<file path="src/rtl/calc_pkg.sv">
// calc_pkg: shared definitions for the calculator operation sequencer.
//   - one-hot command encodings as delivered by the command interpreter
//   - two-bit operation codes understood by the arithmetic unit
//   - sequencer state encoding
//   - helpers to classify a command and map it to an ALU op code
package calc_pkg;

  localparam logic [3:0] CMD_NONE = 4'b0000;
  localparam logic [3:0] CMD_ADD  = 4'b0001;
  localparam logic [3:0] CMD_SUB  = 4'b0010;
  localparam logic [3:0] CMD_MUL  = 4'b0100;
  localparam logic [3:0] CMD_DIV  = 4'b1000;

  localparam logic [1:0] ALU_ADD = 2'd0;
  localparam logic [1:0] ALU_SUB = 2'd1;
  localparam logic [1:0] ALU_MUL = 2'd2;
  localparam logic [1:0] ALU_DIV = 2'd3;

  typedef enum logic [2:0] {
    ST_IDLE     = 3'd0,
    ST_ISSUE    = 3'd1,
    ST_WAIT_ALU = 3'd2,
    ST_CONV     = 3'd3,
    ST_WAIT_BCD = 3'd4,
    ST_FINISH   = 3'd5
  } state_t;

  // Exactly one bit set: clearing the lowest set bit must leave zero.
  function automatic logic cmd_is_onehot(input logic [3:0] c);
    return (c != CMD_NONE) && ((c & (c - 4'd1)) == 4'd0);
  endfunction

  // Only meaningful for one-hot commands; anything else maps to add.
  function automatic logic [1:0] cmd_to_op(input logic [3:0] c);
    logic [1:0] op;
    case (c)
      CMD_SUB: op = ALU_SUB;
      CMD_MUL: op = ALU_MUL;
      CMD_DIV: op = ALU_DIV;
      default: op = ALU_ADD;
    endcase
    return op;
  endfunction

endpackage

</file>
<file path="src/rtl/calc_cmd_slot.sv">
// calc_cmd_slot: one-deep pending command register.
//   clk16M   in   system clock
//   rst      in   asynchronous active-low reset (slot empty)
//   load     in   store cmd_in/a_in/b_in if the slot is free (or freed this cycle)
//   take     in   consumer removes the stored command this cycle
//   cmd_in, a_in, b_in   in   command to store
//   full     out  slot holds a command
//   cmd_out, a_out, b_out out stored command
//   ovf      out  one-cycle pulse: a load was refused because the slot was full
module calc_cmd_slot
  import calc_pkg::*;
(
  input  logic       clk16M,
  input  logic       rst,
  input  logic       load,
  input  logic       take,
  input  logic [3:0] cmd_in,
  input  logic [7:0] a_in,
  input  logic [7:0] b_in,
  output logic       full,
  output logic [3:0] cmd_out,
  output logic [7:0] a_out,
  output logic [7:0] b_out,
  output logic       ovf
);

  logic       full_q, full_d;
  logic [3:0] cmd_q, cmd_d;
  logic [7:0] a_q, a_d;
  logic [7:0] b_q, b_d;
  logic       ovf_q, ovf_d;

  always_comb begin
    full_d = full_q;
    cmd_d  = cmd_q;
    a_d    = a_q;
    b_d    = b_q;
    ovf_d  = 1'b0;
    if (take) begin
      full_d = 1'b0;
    end
    // A take in the same cycle frees the slot for the incoming command.
    if (load) begin
      if (!full_q || take) begin
        full_d = 1'b1;
        cmd_d  = cmd_in;
        a_d    = a_in;
        b_d    = b_in;
      end else begin
        ovf_d = 1'b1;
      end
    end
  end

  always_ff @(posedge clk16M or negedge rst) begin
    if (!rst) begin
      full_q <= 1'b0;
      cmd_q  <= CMD_NONE;
      a_q    <= '0;
      b_q    <= '0;
      ovf_q  <= 1'b0;
    end else begin
      full_q <= full_d;
      cmd_q  <= cmd_d;
      a_q    <= a_d;
      b_q    <= b_d;
      ovf_q  <= ovf_d;
    end
  end

  assign full    = full_q;
  assign cmd_out = cmd_q;
  assign a_out   = a_q;
  assign b_out   = b_q;
  assign ovf     = ovf_q;

endmodule

</file>
<file path="src/rtl/calc_op_ctrl.sv">
// calc_op_ctrl: operation sequencer for the calculator datapath.
// Takes operand/command pulses, issues them to the multi-cycle ALU, passes the
// result through the binary-to-BCD converter and presents one registered,
// error-flagged result. One command arriving while busy is buffered, further
// ones are dropped (ovf), and ALU/BCD stalls are aborted after TIMEOUT cycles.
//   clk16M, rst           clock, asynchronous active-low reset
//   cmd_rdy, cmd, op_a/b  command pulse from the interpreter
//   alu_start/op/a/b      issue to ALU;  alu_done/result/err  ALU completion
//   bcd_start/bcd_bin     conversion request;  bcd_done  conversion complete
//   res_valid/res/res_err result pulse and held result
//   busy, ovf             sequencer busy, command-dropped pulse
module calc_op_ctrl
  import calc_pkg::*;
#(
  parameter int BITS    = 16,
  parameter int TIMEOUT = 1023
) (
  input  logic            clk16M,
  input  logic            rst,
  input  logic            cmd_rdy,
  input  logic [3:0]      cmd,
  input  logic [7:0]      op_a,
  input  logic [7:0]      op_b,
  output logic            alu_start,
  output logic [1:0]      alu_op,
  output logic [7:0]      alu_a,
  output logic [7:0]      alu_b,
  input  logic            alu_done,
  input  logic [BITS-1:0] alu_result,
  input  logic            alu_err,
  output logic            bcd_start,
  output logic [BITS-1:0] bcd_bin,
  input  logic            bcd_done,
  output logic            res_valid,
  output logic [BITS-1:0] res,
  output logic            res_err,
  output logic            busy,
  output logic            ovf
);

  localparam int            CW        = $clog2(TIMEOUT + 1);
  localparam logic [CW-1:0] TIMEOUT_V = CW'(TIMEOUT);

  state_t          state_q, state_d;
  logic [CW-1:0]   cnt_q, cnt_d;
  logic            err_q, err_d;
  logic            alu_start_q, alu_start_d;
  logic [1:0]      alu_op_q, alu_op_d;
  logic [7:0]      alu_a_q, alu_a_d;
  logic [7:0]      alu_b_q, alu_b_d;
  logic            bcd_start_q, bcd_start_d;
  logic [BITS-1:0] bcd_bin_q, bcd_bin_d;
  logic            res_valid_q, res_valid_d;
  logic [BITS-1:0] res_q, res_d;
  logic            res_err_q, res_err_d;
  logic            busy_q, busy_d;

  logic       new_cmd;
  logic       slot_load, slot_take, slot_full;
  logic [3:0] slot_cmd;
  logic [7:0] slot_a, slot_b;
  logic [3:0] sel_cmd;
  logic [7:0] sel_a, sel_b;
  logic [CW-1:0] cnt_inc;
  logic       cnt_hit;

  assign new_cmd = cmd_rdy && (cmd != CMD_NONE);
  // Only an idle sequencer with an empty slot takes a command directly;
  // everything else (including the FINISH cycle) goes through the slot.
  assign slot_load = new_cmd && !((state_q == ST_IDLE) && !slot_full);
  assign slot_take = (state_q == ST_IDLE) && slot_full;

  // A buffered command always has priority over a fresh one.
  assign sel_cmd = slot_full ? slot_cmd : cmd;
  assign sel_a   = slot_full ? slot_a   : op_a;
  assign sel_b   = slot_full ? slot_b   : op_b;

  // Saturating wait counter; the abort fires on the edge it reaches TIMEOUT,
  // giving res_valid TIMEOUT+1 cycles after entering the wait state.
  assign cnt_inc = (cnt_q == TIMEOUT_V) ? cnt_q : cnt_q + CW'(1);
  assign cnt_hit = (cnt_inc == TIMEOUT_V);

  calc_cmd_slot u_slot (
    .clk16M  (clk16M),
    .rst     (rst),
    .load    (slot_load),
    .take    (slot_take),
    .cmd_in  (cmd),
    .a_in    (op_a),
    .b_in    (op_b),
    .full    (slot_full),
    .cmd_out (slot_cmd),
    .a_out   (slot_a),
    .b_out   (slot_b),
    .ovf     (ovf)
  );

  always_comb begin
    state_d     = state_q;
    cnt_d       = cnt_q;
    err_d       = err_q;
    alu_start_d = 1'b0;
    alu_op_d    = alu_op_q;
    alu_a_d     = alu_a_q;
    alu_b_d     = alu_b_q;
    bcd_start_d = 1'b0;
    bcd_bin_d   = bcd_bin_q;
    res_valid_d = 1'b0;
    res_d       = res_q;
    res_err_d   = res_err_q;

    case (state_q)
      ST_IDLE: begin
        if (slot_full || new_cmd) begin
          if (cmd_is_onehot(sel_cmd)) begin
            alu_op_d = cmd_to_op(sel_cmd);
            alu_a_d  = sel_a;
            alu_b_d  = sel_b;
            err_d    = 1'b0;
            state_d  = ST_ISSUE;
          end else begin
            // Multi-hot command: never reaches the ALU, reported as error.
            err_d   = 1'b1;
            state_d = ST_FINISH;
          end
        end
      end
      ST_ISSUE: begin
        alu_start_d = 1'b1;
        cnt_d       = '0;
        state_d     = ST_WAIT_ALU;
      end
      ST_WAIT_ALU: begin
        if (alu_done) begin
          bcd_bin_d = alu_result;
          if (alu_err) begin
            err_d   = 1'b1;
            state_d = ST_FINISH;
          end else begin
            state_d = ST_CONV;
          end
        end else if (cnt_hit) begin
          cnt_d   = cnt_inc;
          err_d   = 1'b1;
          state_d = ST_FINISH;
        end else begin
          cnt_d = cnt_inc;
        end
      end
      ST_CONV: begin
        bcd_start_d = 1'b1;
        cnt_d       = '0;
        state_d     = ST_WAIT_BCD;
      end
      ST_WAIT_BCD: begin
        if (bcd_done) begin
          state_d = ST_FINISH;
        end else if (cnt_hit) begin
          cnt_d   = cnt_inc;
          err_d   = 1'b1;
          state_d = ST_FINISH;
        end else begin
          cnt_d = cnt_inc;
        end
      end
      ST_FINISH: begin
        res_valid_d = 1'b1;
        res_err_d   = err_q;
        res_d       = err_q ? '0 : bcd_bin_q;
        state_d     = ST_IDLE;
      end
      default: begin
        state_d = ST_IDLE;
      end
    endcase

    // Busy also covers the cycle res_valid is presented.
    busy_d = (state_d != ST_IDLE) || (state_q == ST_FINISH);
  end

  always_ff @(posedge clk16M or negedge rst) begin
    if (!rst) begin
      state_q     <= ST_IDLE;
      cnt_q       <= '0;
      err_q       <= 1'b0;
      alu_start_q <= 1'b0;
      alu_op_q    <= ALU_ADD;
      alu_a_q     <= '0;
      alu_b_q     <= '0;
      bcd_start_q <= 1'b0;
      bcd_bin_q   <= '0;
      res_valid_q <= 1'b0;
      res_q       <= '0;
      res_err_q   <= 1'b0;
      busy_q      <= 1'b0;
    end else begin
      state_q     <= state_d;
      cnt_q       <= cnt_d;
      err_q       <= err_d;
      alu_start_q <= alu_start_d;
      alu_op_q    <= alu_op_d;
      alu_a_q     <= alu_a_d;
      alu_b_q     <= alu_b_d;
      bcd_start_q <= bcd_start_d;
      bcd_bin_q   <= bcd_bin_d;
      res_valid_q <= res_valid_d;
      res_q       <= res_d;
      res_err_q   <= res_err_d;
      busy_q      <= busy_d;
    end
  end

  assign alu_start = alu_start_q;
  assign alu_op    = alu_op_q;
  assign alu_a     = alu_a_q;
  assign alu_b     = alu_b_q;
  assign bcd_start = bcd_start_q;
  assign bcd_bin   = bcd_bin_q;
  assign res_valid = res_valid_q;
  assign res       = res_q;
  assign res_err   = res_err_q;
  assign busy      = busy_q;

endmodule

</file>
<file path="config.mk">
export PLATFORM = ihp-sg13g2
export DESIGN_NAME = calc_op_ctrl
export DESIGN_NICKNAME = d
export VERILOG_FILES = /design/src/rtl/calc_pkg.sv /design/src/rtl/calc_cmd_slot.sv /design/src/rtl/calc_op_ctrl.sv
export SDC_FILE = /design/constraint.sdc
export NUM_CORES = 1
export LEC_CHECK = 0
export BUFFER_PORTS_ARGS = -buffer_cell sg13g2_buf_4
export CORE_MARGIN = 17
export CORE_UTILIZATION = 41
export DETAILED_ROUTE_END_ITERATION = 8
export PLACE_DENSITY = 0.7
export SYNTH_ARGS = -nofsm -noshare
export SYNTH_HDL_FRONTEND = slang
export SYNTH_SLANG_ARGS = --single-unit
</file>
<file path="constraint.sdc">
create_clock -name clk16M -period 2.5 [get_ports clk16M]
set_input_delay 0.125 -clock clk16M [delete_from_list [all_inputs] [get_ports clk16M]]
set_output_delay 0.125 -clock clk16M [all_outputs]
set_load 0.1 [all_outputs]
</file>
# == Word level (Yosys, flattened, before mapping) ==
# Index checks and enable logic that the tools add are counted.
# totals
reg_bits,91
input_bits,42
out_inout_bits,56
# op_classes
addsub,2
eq_ne,14
muxes,31
n_bitwise,1
n_reduce_logical,23
# ops
cell,n
$mux 10,3
$pmux 10 s3,1
$eq 10x10->1 const B,2
$mux 3,6
$mux 16,1
$mux 8,2
$pmux 3 s5,1
$mux 1,14
$add 10x1->10 const B,1
$reduce_bool 3->1,3
$reduce_bool 4->1,2
$eq 3x2->1 const B,2
$eq 3x3->1 const B,2
$pmux 2 s3,1
$reduce_and 3->1,2
$logic_and 1x1->1,5
$and 4x4->4,1
$eq 4x2->1 const B,1
$eq 4x3->1 const B,1
$eq 4x4->1 const B,1
$logic_not 4->1,1
$mux 4,1
$ne 2x2->1 const B,2
$reduce_and 2->1,2
other kinds (10),13

# == Depth between registers and ports, before layout ==
# Gate-level depths: netlist of run 1.
# logic_depth
depth_word,10
mapped_depth,8

# == Modules after synthesis ==
# A second synthesis of run 1 with hierarchy kept.
# unflattened
hier_cells,388
hier_area_um2,7489.6
# modules_own_cells
mod,n_inst,cells_per_inst,area_each_um2
calc_op_ctrl,1,339,5956.4
calc_cmd_slot,1,49,1533.2

# == Worst setup path before layout of run 1 ==
# OpenSTA, ideal clock, no wires.
# synth_path
kind,register to register
startpoint,"register u_slot.full_q, in the netlist u_slot.full"
endpoint,"register alu_a_q[0], in the netlist alu_a[0]"
setup_ns,0.126
arrival_ns,1.160
required_time_ns,2.374
setup_slack_ns,1.214
stages_incl_launch_ff,8
path_cell_list,dfrbpq_1 > buf_8 > mux2_2 > or2_1 > nand2b_2 > a21oi_2 > buf_8 > mux2_1
# synth_via
elab_chain_cells,6
# synth_rtl
item,line_no,source
start: declaration,calc_cmd_slot.sv:27,"logic full_q, full_d;"
start signal: assignment,calc_cmd_slot.sv:63,full_q <= full_d;
$mux 4,calc_op_ctrl.sv:74,assign sel_cmd = slot_full ? slot_cmd : cmd;
$sub 4x1->4,calc_pkg.sv:30,return (c != CMD_NONE) && ((c & (c - 4'd1)) == 4'd0);
$and 4x4->4,calc_pkg.sv:30,
$logic_not 4->1,calc_pkg.sv:30,
$logic_and 1x1->1,calc_pkg.sv:30,
$reduce_and 3->1 (no line),-,
end signal: assignment,calc_op_ctrl.sv:202,alu_a_q <= alu_a_d;
end: declaration,calc_op_ctrl.sv:49,"logic [7:0] alu_a_q, alu_a_d;"
# Parallel ways exist; a longest one is shown, timed or not.
# A chain may end at the register's enable or synchronous reset.

# == Final worst setup path of run 1 ==
# layout_path
startpoint,"register u_slot.full_q, in the netlist u_slot.full"
endpoint,"register alu_a_q[1], in the netlist alu_a[1]"
# Same word-level chain as after synthesis.

==> run metrics, run 1 <==
outcome=complete, but fails checks; violations in the final reports=max-fanout violations; critical path's most frequent cell=buf_1; max incr delay on CP=0.25 ns; DP Wirelength=10.8 mm; max cap viols=0; worst-skew pair later-pin latency=0.34 ns; gr usage total=6.95%; post-synthesis mux area share=18.2%; Max Clock Skew=0.00788 ns; post-layout minimum cycle time=1.68 ns; RSZ-0062 raised after global routing=false; clock slew at reported path FFs=0.04 ns; Final Max Slew Viols=0; mapped cell area=7510 sq um; initial antenna violation count=0; hold_ws=0.0365 ns; DR WL/cell=27.1 um; drt initial violations=171; Die ar.=28700 sq um; Syn Area/Cell=21.6 sq um; max-fanout violation count=1; Metal2 WL=7.45 mm; Critical Path Source Type=flip-flop; Post-CTS Setup Bufs=0; Via density=5.90; port bufs=97; number of synthesized register bits=91; highest metal used=Metal4; Pwr Total=6.81 mW; Hold Path Class=input pin to flip-flop; Final ANT Viol Nets=0; effective utilization at floorplan=42.1%; CP cell instances=mux2_2 > or2_1 > nand2b_2 > a21oi_2 > buf_1 > buf_1 > mux2_1; via count=3087; GP Congestion=0.502; vias in the first global route=3379; maximum vdd ir drop=0.00484 V; Pre-antenna DRT Iters=4; # diodes=0; Fillers=906; first-pass GRT wire length=22.6 mm; TritonCTS Buffers=17; final net count=562; root buffer cell=buf_4; WL final=14.2 mm; share of cells above drive strength 1=23.3%; Area growth, synth to finish=33.7%; Leakage Power=576 nW; Syn Nets=390; post-synth top area share=59.4%; sequential cell area fraction in the yosys report=59.4%; post-synthesis simple-gate area fraction=11.1%; final hold viol count=0; CP required=2.72 ns; Syn Inst Count=348; CP bufs+invs=2; Crit Path Class=flip-flop to flip-flop; H-tree levels=4; Die Y-Extent=169 um; CP endpoint kind=flip-flop; largest net degree at the start of global routing=17; Fmax=597 MHz; XOR/XNOR Fraction of Synth Area=0.580%; Synth Warn #=1; Cell Rows=35; final setup fails=0; Metal4 wire len=164 um; setup tns final=0 ns; WP data arrival=1.89 ns; post-synthesis compound-gate area fraction=7.78%; largest family of logic cells by synthesized area=multiplexers; P per Cell Area=678 nW/um^2; Tap Count=0; top cells by area, synth=dfrbpq_1, mux2_1, o21ai_1, nand2b_1, nand2_1; Final Util=56.2%; GRT overflow=0; crit-path leading delay family=multiplexers; Least-Margin Pin Slew=0.292 ns; Max FO, Critical Path=8; area leader, netlist=dfrbpq_1; CTS Sinks=91; Ports=98; synth unique cells=32; Slew HR=88.4%; Max Root-Sink Buffers=2; Metal3 wire length=6.57 mm; cts repair resizes=0; Die Wd=169 um; floorplan core area=17800 sq um; slowest CP cell=dfrbpq_1; crit share post-route=67.0%; DRC=0; CTS tree=done
-- registers in the layout, summed over array words and instances, names as in the netlist, 2 cells and up --
register and cells:
bcd_bin 16, res 16, cnt_q 10, alu_a 8, alu_b 8, u_slot.a_out 8
u_slot.b_out 8, u_slot.cmd_out 4, state_q 3, alu_op 2
-- stage by stage --
stage | cells | instance area, sq um | worst slack (ns)
2_1_floorplan | 348 | 7510 | 1.21
3_3_place_gp | 464 | 9010 | 0.891
3_5_place_dp | 464 | 9010 | 0.803
4_1_cts | 523 | 10000 | 0.797
5_1_grt | 523 | 10000 | 0.693
6_report | 523 | 10000 | 0.824
-- final timing paths --
path	startpoint	depth (start not counted)	slack [ns]	end
max	u_slot.full	7	0.82	alu_a[1]
max in group asynchronous	rst	5	1.41	res_valid
max reg2reg	u_slot.full	7	0.82	alu_a[1]
min	bcd_done	3	0.04	state_q[0]
min reg2reg	res[8]	2	0.29	res[8]
min in group asynchronous	rst	2	0.36	alu_a[2]
-- power breakdown --
part           total [mW]  internal [mW]  switching [mW]
combinational        2.88           1.09            1.80
clock               0.849          0.489           0.360
sequential           3.08           2.81           0.274
total                6.81           4.38            2.43
-- cell usage after synthesis --
| library cell | n |
|---|---|
| nand2_1 | 25 |
| or2_1 | 2 |
| nor3_1 | 1 |
| mux2_2 | 2 |
| and2_1 | 4 |
| dfrbpq_1 | 91 |
| and4_1 | 2 |
| nand2b_2 | 1 |
| xnor2_1 | 2 |
| inv_1 | 11 |
| buf_8 | 2 |
| nor4_2 | 1 |
| mux2_1 | 73 |
| a22oi_1 | 8 |
| nor2_1 | 8 |
| nand3b_1 | 2 |
| xor2_1 | 1 |
| o21ai_1 | 28 |
| buf_1 | 13 |
| or4_1 | 1 |
| nand4_1 | 2 |
| buf_4 | 1 |
| buf_2 | 1 |
| a21o_1 | 4 |
| nor3_2 | 2 |
| a221oi_1 | 1 |
| nor2b_1 | 8 |
| a21oi_2 | 1 |
| or3_1 | 2 |
| nand3_1 | 8 |
| a21oi_1 | 18 |
| nand2b_1 | 22 |
-- layout make-up --
class                      instances  area [sq um]  area share (%)
clock inverter                     5          27.2           0.271
clock buffer                      17           392            3.90
sequential                        91          4460            44.4
inverter                          11          59.9           0.597
timing repair buffer             170          2280            22.7
multi-input combinational        229          2830            28.1
-- worst min-delay path, cell delays in order --
cell     delay [ns]
buf_4          0.07
a22oi_1        0.07
a21oi_1        0.07
-- logic make-up after synthesis --
logic type / count (synthesis)
AOI/OAI and AO/OA: 60
xor gates and xnor gates: 3
buffers and inverters: 28
DFF: 91
muxes: 75
and+or+nand+nor: 91
-- routing by layer --
| metal | track usage, % | vias up |
|---|---|---|
| Metal1 | - | 1639 |
| Metal2 | 16.8 | 1409 |
| Metal4 | 0 | 0 |
| Metal3 | 11.5 | 39 |
| Metal5 | 0 | - |
-- cells in the final DEF (no fill, tap or decap), types with 2 or more instances in the layout --
master / count
nor3_2: 2
or2_1: 2
dfrbpq_1: 91
o21ai_1: 28
buf_1: 35
a21oi_1: 18
dlygate4sd3_1: 37
inv_1: 16
nor2_1: 8
nand2_1: 25
nand3_1: 8
xnor2_1: 2
mux2_2: 2
a22oi_1: 8
and4_1: 2
mux2_1: 73
and2_1: 4
nand2b_1: 22
nor2b_1: 8
buf_8: 16
nand3b_1: 2
nand4_1: 2
buf_4: 98
a21o_1: 4
or3_1: 2
-- timing repair --
item                       CTS  global route
hold endpoints to repair    39             0
setup endpoints to repair    0             0
hold buffers                37             0
(Power assumes the default switching activity.)
==> run 2, diff against run 1 <==
Settings changed: PLACE_DENSITY 0.7 to 0.73.
Clock period 2.5 ns to 1.4 ns, I/O delays scaled along.
==> run metrics, run 2 (same netlist as run 1, synthesis figures left out) <==
max-fanout violation count=1; Cell Rows=35; floorplan core area=17800 sq um; Sequential Area=4460 sq um; largest net degree at the start of global routing=17; commonest non-fill, non-tap cell in the layout=buf_4; Multi-input gate area=2830 sq um; r2r setup slk=0.12 ns; highest metal used=Metal4; Metal4 wire len=273 um; maximum vdd ir drop=0.0151 V; DR WL/cell=26.5 um; commonest cells after routing, fill and taps aside=buf_4, dfrbpq_1, mux2_1, dlygate4sd3_1, buf_1; Metal2 WL=7.58 mm; violations in the final reports=max-fanout violations; Final ANT Viol Nets=0; Area growth, synth to finish=35.2%; outcome=complete, but fails checks; vias in the first global route=3417; first-pass GRT wire length=22.5 mm; Via density=5.80; Least-Margin Pin Slew=0.343 ns; TritonCTS Buffers=17; GRT overflow=0; drt initial violations=148; port bufs=97; Tap Count=0; Hold Path Class=input pin to flip-flop; Die Wd=169 um; setup tns final=0 ns; final net count=572; worst-case reg-to-reg path depth=6; crit share post-route=91.8%; initial antenna violation count=0; H-tree levels=4; Max Clock Skew=0.00602 ns; via count=3089; Fillers=897; Die Y-Extent=169 um; final hold viol count=0; Max FO, Critical Path=5; gr usage total=6.87%; hold path start=alu_done; root buffer cell=buf_4; Die ar.=28700 sq um; Leakage Power=572 nW; Reg-to-Reg End=alu_b[7]; Final WS setup=0.115 ns; DRC=0; clock slew at reported path FFs=0.03 ns; Metal3 wire length=6.28 mm; CTS tree=done; Max Root-Sink Buffers=2; P per Cell Area=1200 nW/um^2; worst-skew pair later-pin latency=0.33 ns; Critical Path Source Type=flip-flop; max cap viols=0; Slew HR=86.3%; RSZ-0062 raised after global routing=false; worst r2r src=u_slot.full; pre-CTS WS=0.00906 ns; effective utilization at floorplan=42.1%; share of cells above drive strength 1=24.4%; hold path endpoint=err_q; WL final=14.1 mm; CP endpoint kind=flip-flop; Pre-antenna DRT Iters=4; worst hold path depth=4; post-layout minimum cycle time=1.28 ns; CP required=1.61 ns; WP data arrival=1.50 ns; DP Wirelength=10.9 mm; Final Max Slew Viols=0; CTS Sinks=91; Ports=98; final setup fails=0; GP Congestion=0.506; Crit Path Class=flip-flop to flip-flop; Fmax=778 MHz; # diodes=0
[run 2: worst max-delay path: stages, from the launching register on]
cell	delay [ns]
dfrbpq_1	0.24
mux2_1	0.25
nor2_1	0.12
o21ai_1	0.10
a21oi_2	0.14
buf_2	0.15
mux2_1	0.17
[run 2: how the worst max path moves through the flow]
stage | start | end | slack, ns | cells past startpoint
after CTS | u_slot.full | alu_b[7] | 0.005 | 6
final | u_slot.full | alu_b[7] | 0.12 | 6
after floorplan | u_slot.full | alu_a[0] | 0.11 | 7
after global routing | cnt_q[1] | cnt_q[0] | 0.02 | 5
after global placement | u_slot.full | alu_a[7] | 0.08 | 6
after detailed placement | u_slot.full | alu_b[0] | 0.009 | 5
[run 2: layout make-up]
cell class / instances / share of cell area, %
Multi-Input combinational cell: 229 / 27.8
Inverter: 11 / 0.590
Clock inverter: 5 / 0.268
Timing Repair Buffer: 180 / 23.6
Clock buffer: 17 / 3.86
Sequential cell: 91 / 43.9
[run 2: per-stage QoR]
step	utilization [%]	cell area [sq um]	total power, mW	instances	hold WS (ns)
5_1_grt	56.9	10200	12.8	533	0.0665
4_1_cts	56.8	10100	12.3	532	0.0535
3_5_place_dp	51.0	9100	10.7	472	0.267
6_report	56.9	10200	12.2	533	0.0713
3_3_place_gp	51.0	9100	10.6	472	0.266
2_1_floorplan	-	7510	9.33	348	0.167
[run 2: what timing repair did]
item / in CTS / in global routing
gates resized for setup: 0 / 3
hold buffers: 38 / 0
endpoints found under the hold margin: 39 / 0
setup buffers: 0 / 1
endpoints found under the setup margin: 0 / 21
[run 2: where the power goes]
| part | switching [mW] | internal (mW) | total [mW] |
|---|---|---|---|
| combinational | 3.23 | 2.01 | 5.24 |
| sequential | 0.484 | 5.01 | 5.49 |
| clock | 0.632 | 0.871 | 1.50 |
| total | 4.35 | 7.89 | 12.2 |
[run 2: routing by layer]
layer,vias up,GRT usage (%)
Metal5,-,0
Metal1,1664,-
Metal4,0,0
Metal3,56,10.9
Metal2,1369,17.4
==> run 3, diff against run 2 <==
Settings changed: CORE_UTILIZATION 41 to 49, PLACE_DENSITY 0.73 to 0.84.
==> run metrics, run 3 (same netlist as run 1, synthesis figures left out) <==
CP cell instances=mux2_2 > or2_1 > nand2b_2 > a21oi_2 > buf_4 > mux2_1; Final ANT Viol Nets=0; share of cells above drive strength 1=23.6%; Area growth, synth to finish=35.4%; Metal3 wire length=6.41 mm; max-fanout violation count=1; Max Root-Sink Buffers=2; Die ar.=24900 sq um; commonest cells after routing, fill and taps aside=buf_4, dfrbpq_1, mux2_1, buf_1, dlygate4sd3_1; DRC=0; CP endpoint kind=flip-flop; Final WS setup=0.100 ns; commonest non-fill, non-tap cell in the layout=buf_4; DP Wirelength=11.1 mm; vias in the first global route=3379; # diodes=0; Fmax=769 MHz; slowest CP cell=dfrbpq_2; Final Max Slew Viols=0; final net count=576; DR WL/cell=27.3 um; root buffer cell=buf_4; placed cells=476; gr usage total=8.21%; maximum vdd ir drop=0.0183 V; Reg power frac=45.0%; GRT overflow=0; H-tree levels=4; outcome=complete, but fails checks; power share of the combinational group=42.8%; port bufs=97; Pwr Total=12.2 mW; via count=3159; GP Congestion=0.505; max cap viols=0; CTS Sinks=91; Leakage Power=396 nW; Max FO, Critical Path=7; P per Cell Area=1200 nW/um^2; Critical Path Source Type=flip-flop; Placed Instance Area=9100 sq um; violations in the final reports=max-fanout violations; fin cells=537; first-pass GRT wire length=22.9 mm; CP required=1.62 ns; WL final=14.7 mm; Slew HR=87.2%; post-layout minimum cycle time=1.30 ns; RSZ-0062 raised after global routing=false; Metal2 WL=7.85 mm; internal power=7.87 mW; WP data arrival=1.52 ns; Tap Count=0; Pre-antenna DRT Iters=4; P_sw=4.37 mW; Net Sw Frac=35.7%; Metal4 wire len=404 um; clock share of power=12.2%; drt initial violations=229; Fillers=627; effective utilization at floorplan=50.3%; Crit Path Class=flip-flop to flip-flop; max incr delay on CP=0.23 ns; final hold viol count=0; Die Y-Extent=158 um; Ports=98; final setup fails=0; Die Wd=158 um; TritonCTS Buffers=17; CTS tree=done; Least-Margin Pin Slew=0.321 ns; Hold Path Class=input pin to flip-flop; clock slew at reported path FFs=0.03 ns; hold_ws=0.0450 ns; floorplan core area=14900 sq um; crit share post-route=92.8%; Cell Rows=32; pre-CTS WS=-0.0255 ns; worst-skew pair later-pin latency=0.34 ns; initial antenna violation count=0; Max Clock Skew=0.00455 ns; Via density=5.88; Final Instance Area=10200 sq um; largest net degree at the start of global routing=17
-- run 3: cell types whose count changed in the layout (fill, tap and decap cells not counted), sizes merged --
cell	change
buf	+4
-- run 3: through the flow --
step | utilization (%) | setup TNS, ns
after floorplan | - | 0
after global placement | 61.0 | 0
after detailed placement | 61.0 | -0.126
after CTS | 68.0 | 0
after global routing | 68.1 | 0
final | 68.1 | 0
-- run 3: power by group through the flow --
stage	logic [mW]	clock network, mW	registers, mW
4_1_cts	5.22	1.52	5.52
6_report	5.24	1.49	5.51
2_1_floorplan	1.91	0	7.42
3_5_place_dp	5.14	0	5.54
3_3_place_gp	5.03	0	5.51
5_1_grt	5.52	1.62	5.62
-- run 3: worst paths after layout --
| path | startpoint | endpoint | slack, ns | cells past startpoint |
|---|---|---|---|---|
| max in group asynchronous | rst | u_slot.ovf | 0.54 | 4 |
| hold reg to reg | res[5] | res[5] | 0.29 | 2 |
| setup reg to reg | u_slot.full | alu_a[1] | 0.10 | 6 |
| min in group asynchronous | rst | u_slot.a_out[4] | 0.32 | 2 |
| setup / recovery | u_slot.full | alu_a[1] | 0.10 | 6 |
| hold / removal | alu_done | err_q | 0.04 | 4 |
-- run 3: routing by layer --
metal	vias to the layer above	global-route usage (%)	share of wire, %
Metal1	1672	-	-
Metal4	0	0	2.8
Metal5	-	0	0
Metal3	66	12.6	44
Metal2	1421	21.2	54
-- run 3: final cells by class --
cell class,instances,area [sq um],area share (%)
Clock inverter,5,27.2,0.268
Inverter,11,59.9,0.589
Timing Repair Buffer,184,2400,23.6
Clock buffer,17,392,3.86
Multi-Input combinational cell,229,2830,27.8
Sequential cell,91,4460,43.9
-- run 3: timing repair --
action	4_1_cts	5_1_grt
hold buffers	38	0
setup buffers	0	1
pin swaps	0	1
resized for setup	1	5
endpoints found under the setup margin	6	15
endpoints found under the hold margin	40	0
-- run 3: critical path: cells and delay by family, from the launching register on --
kind            cells  cell delay [ns]
mux                 2             0.39
simple gates        2             0.25
buf+inv             1             0.16
compound gates      1             0.15
flops               1             0.23
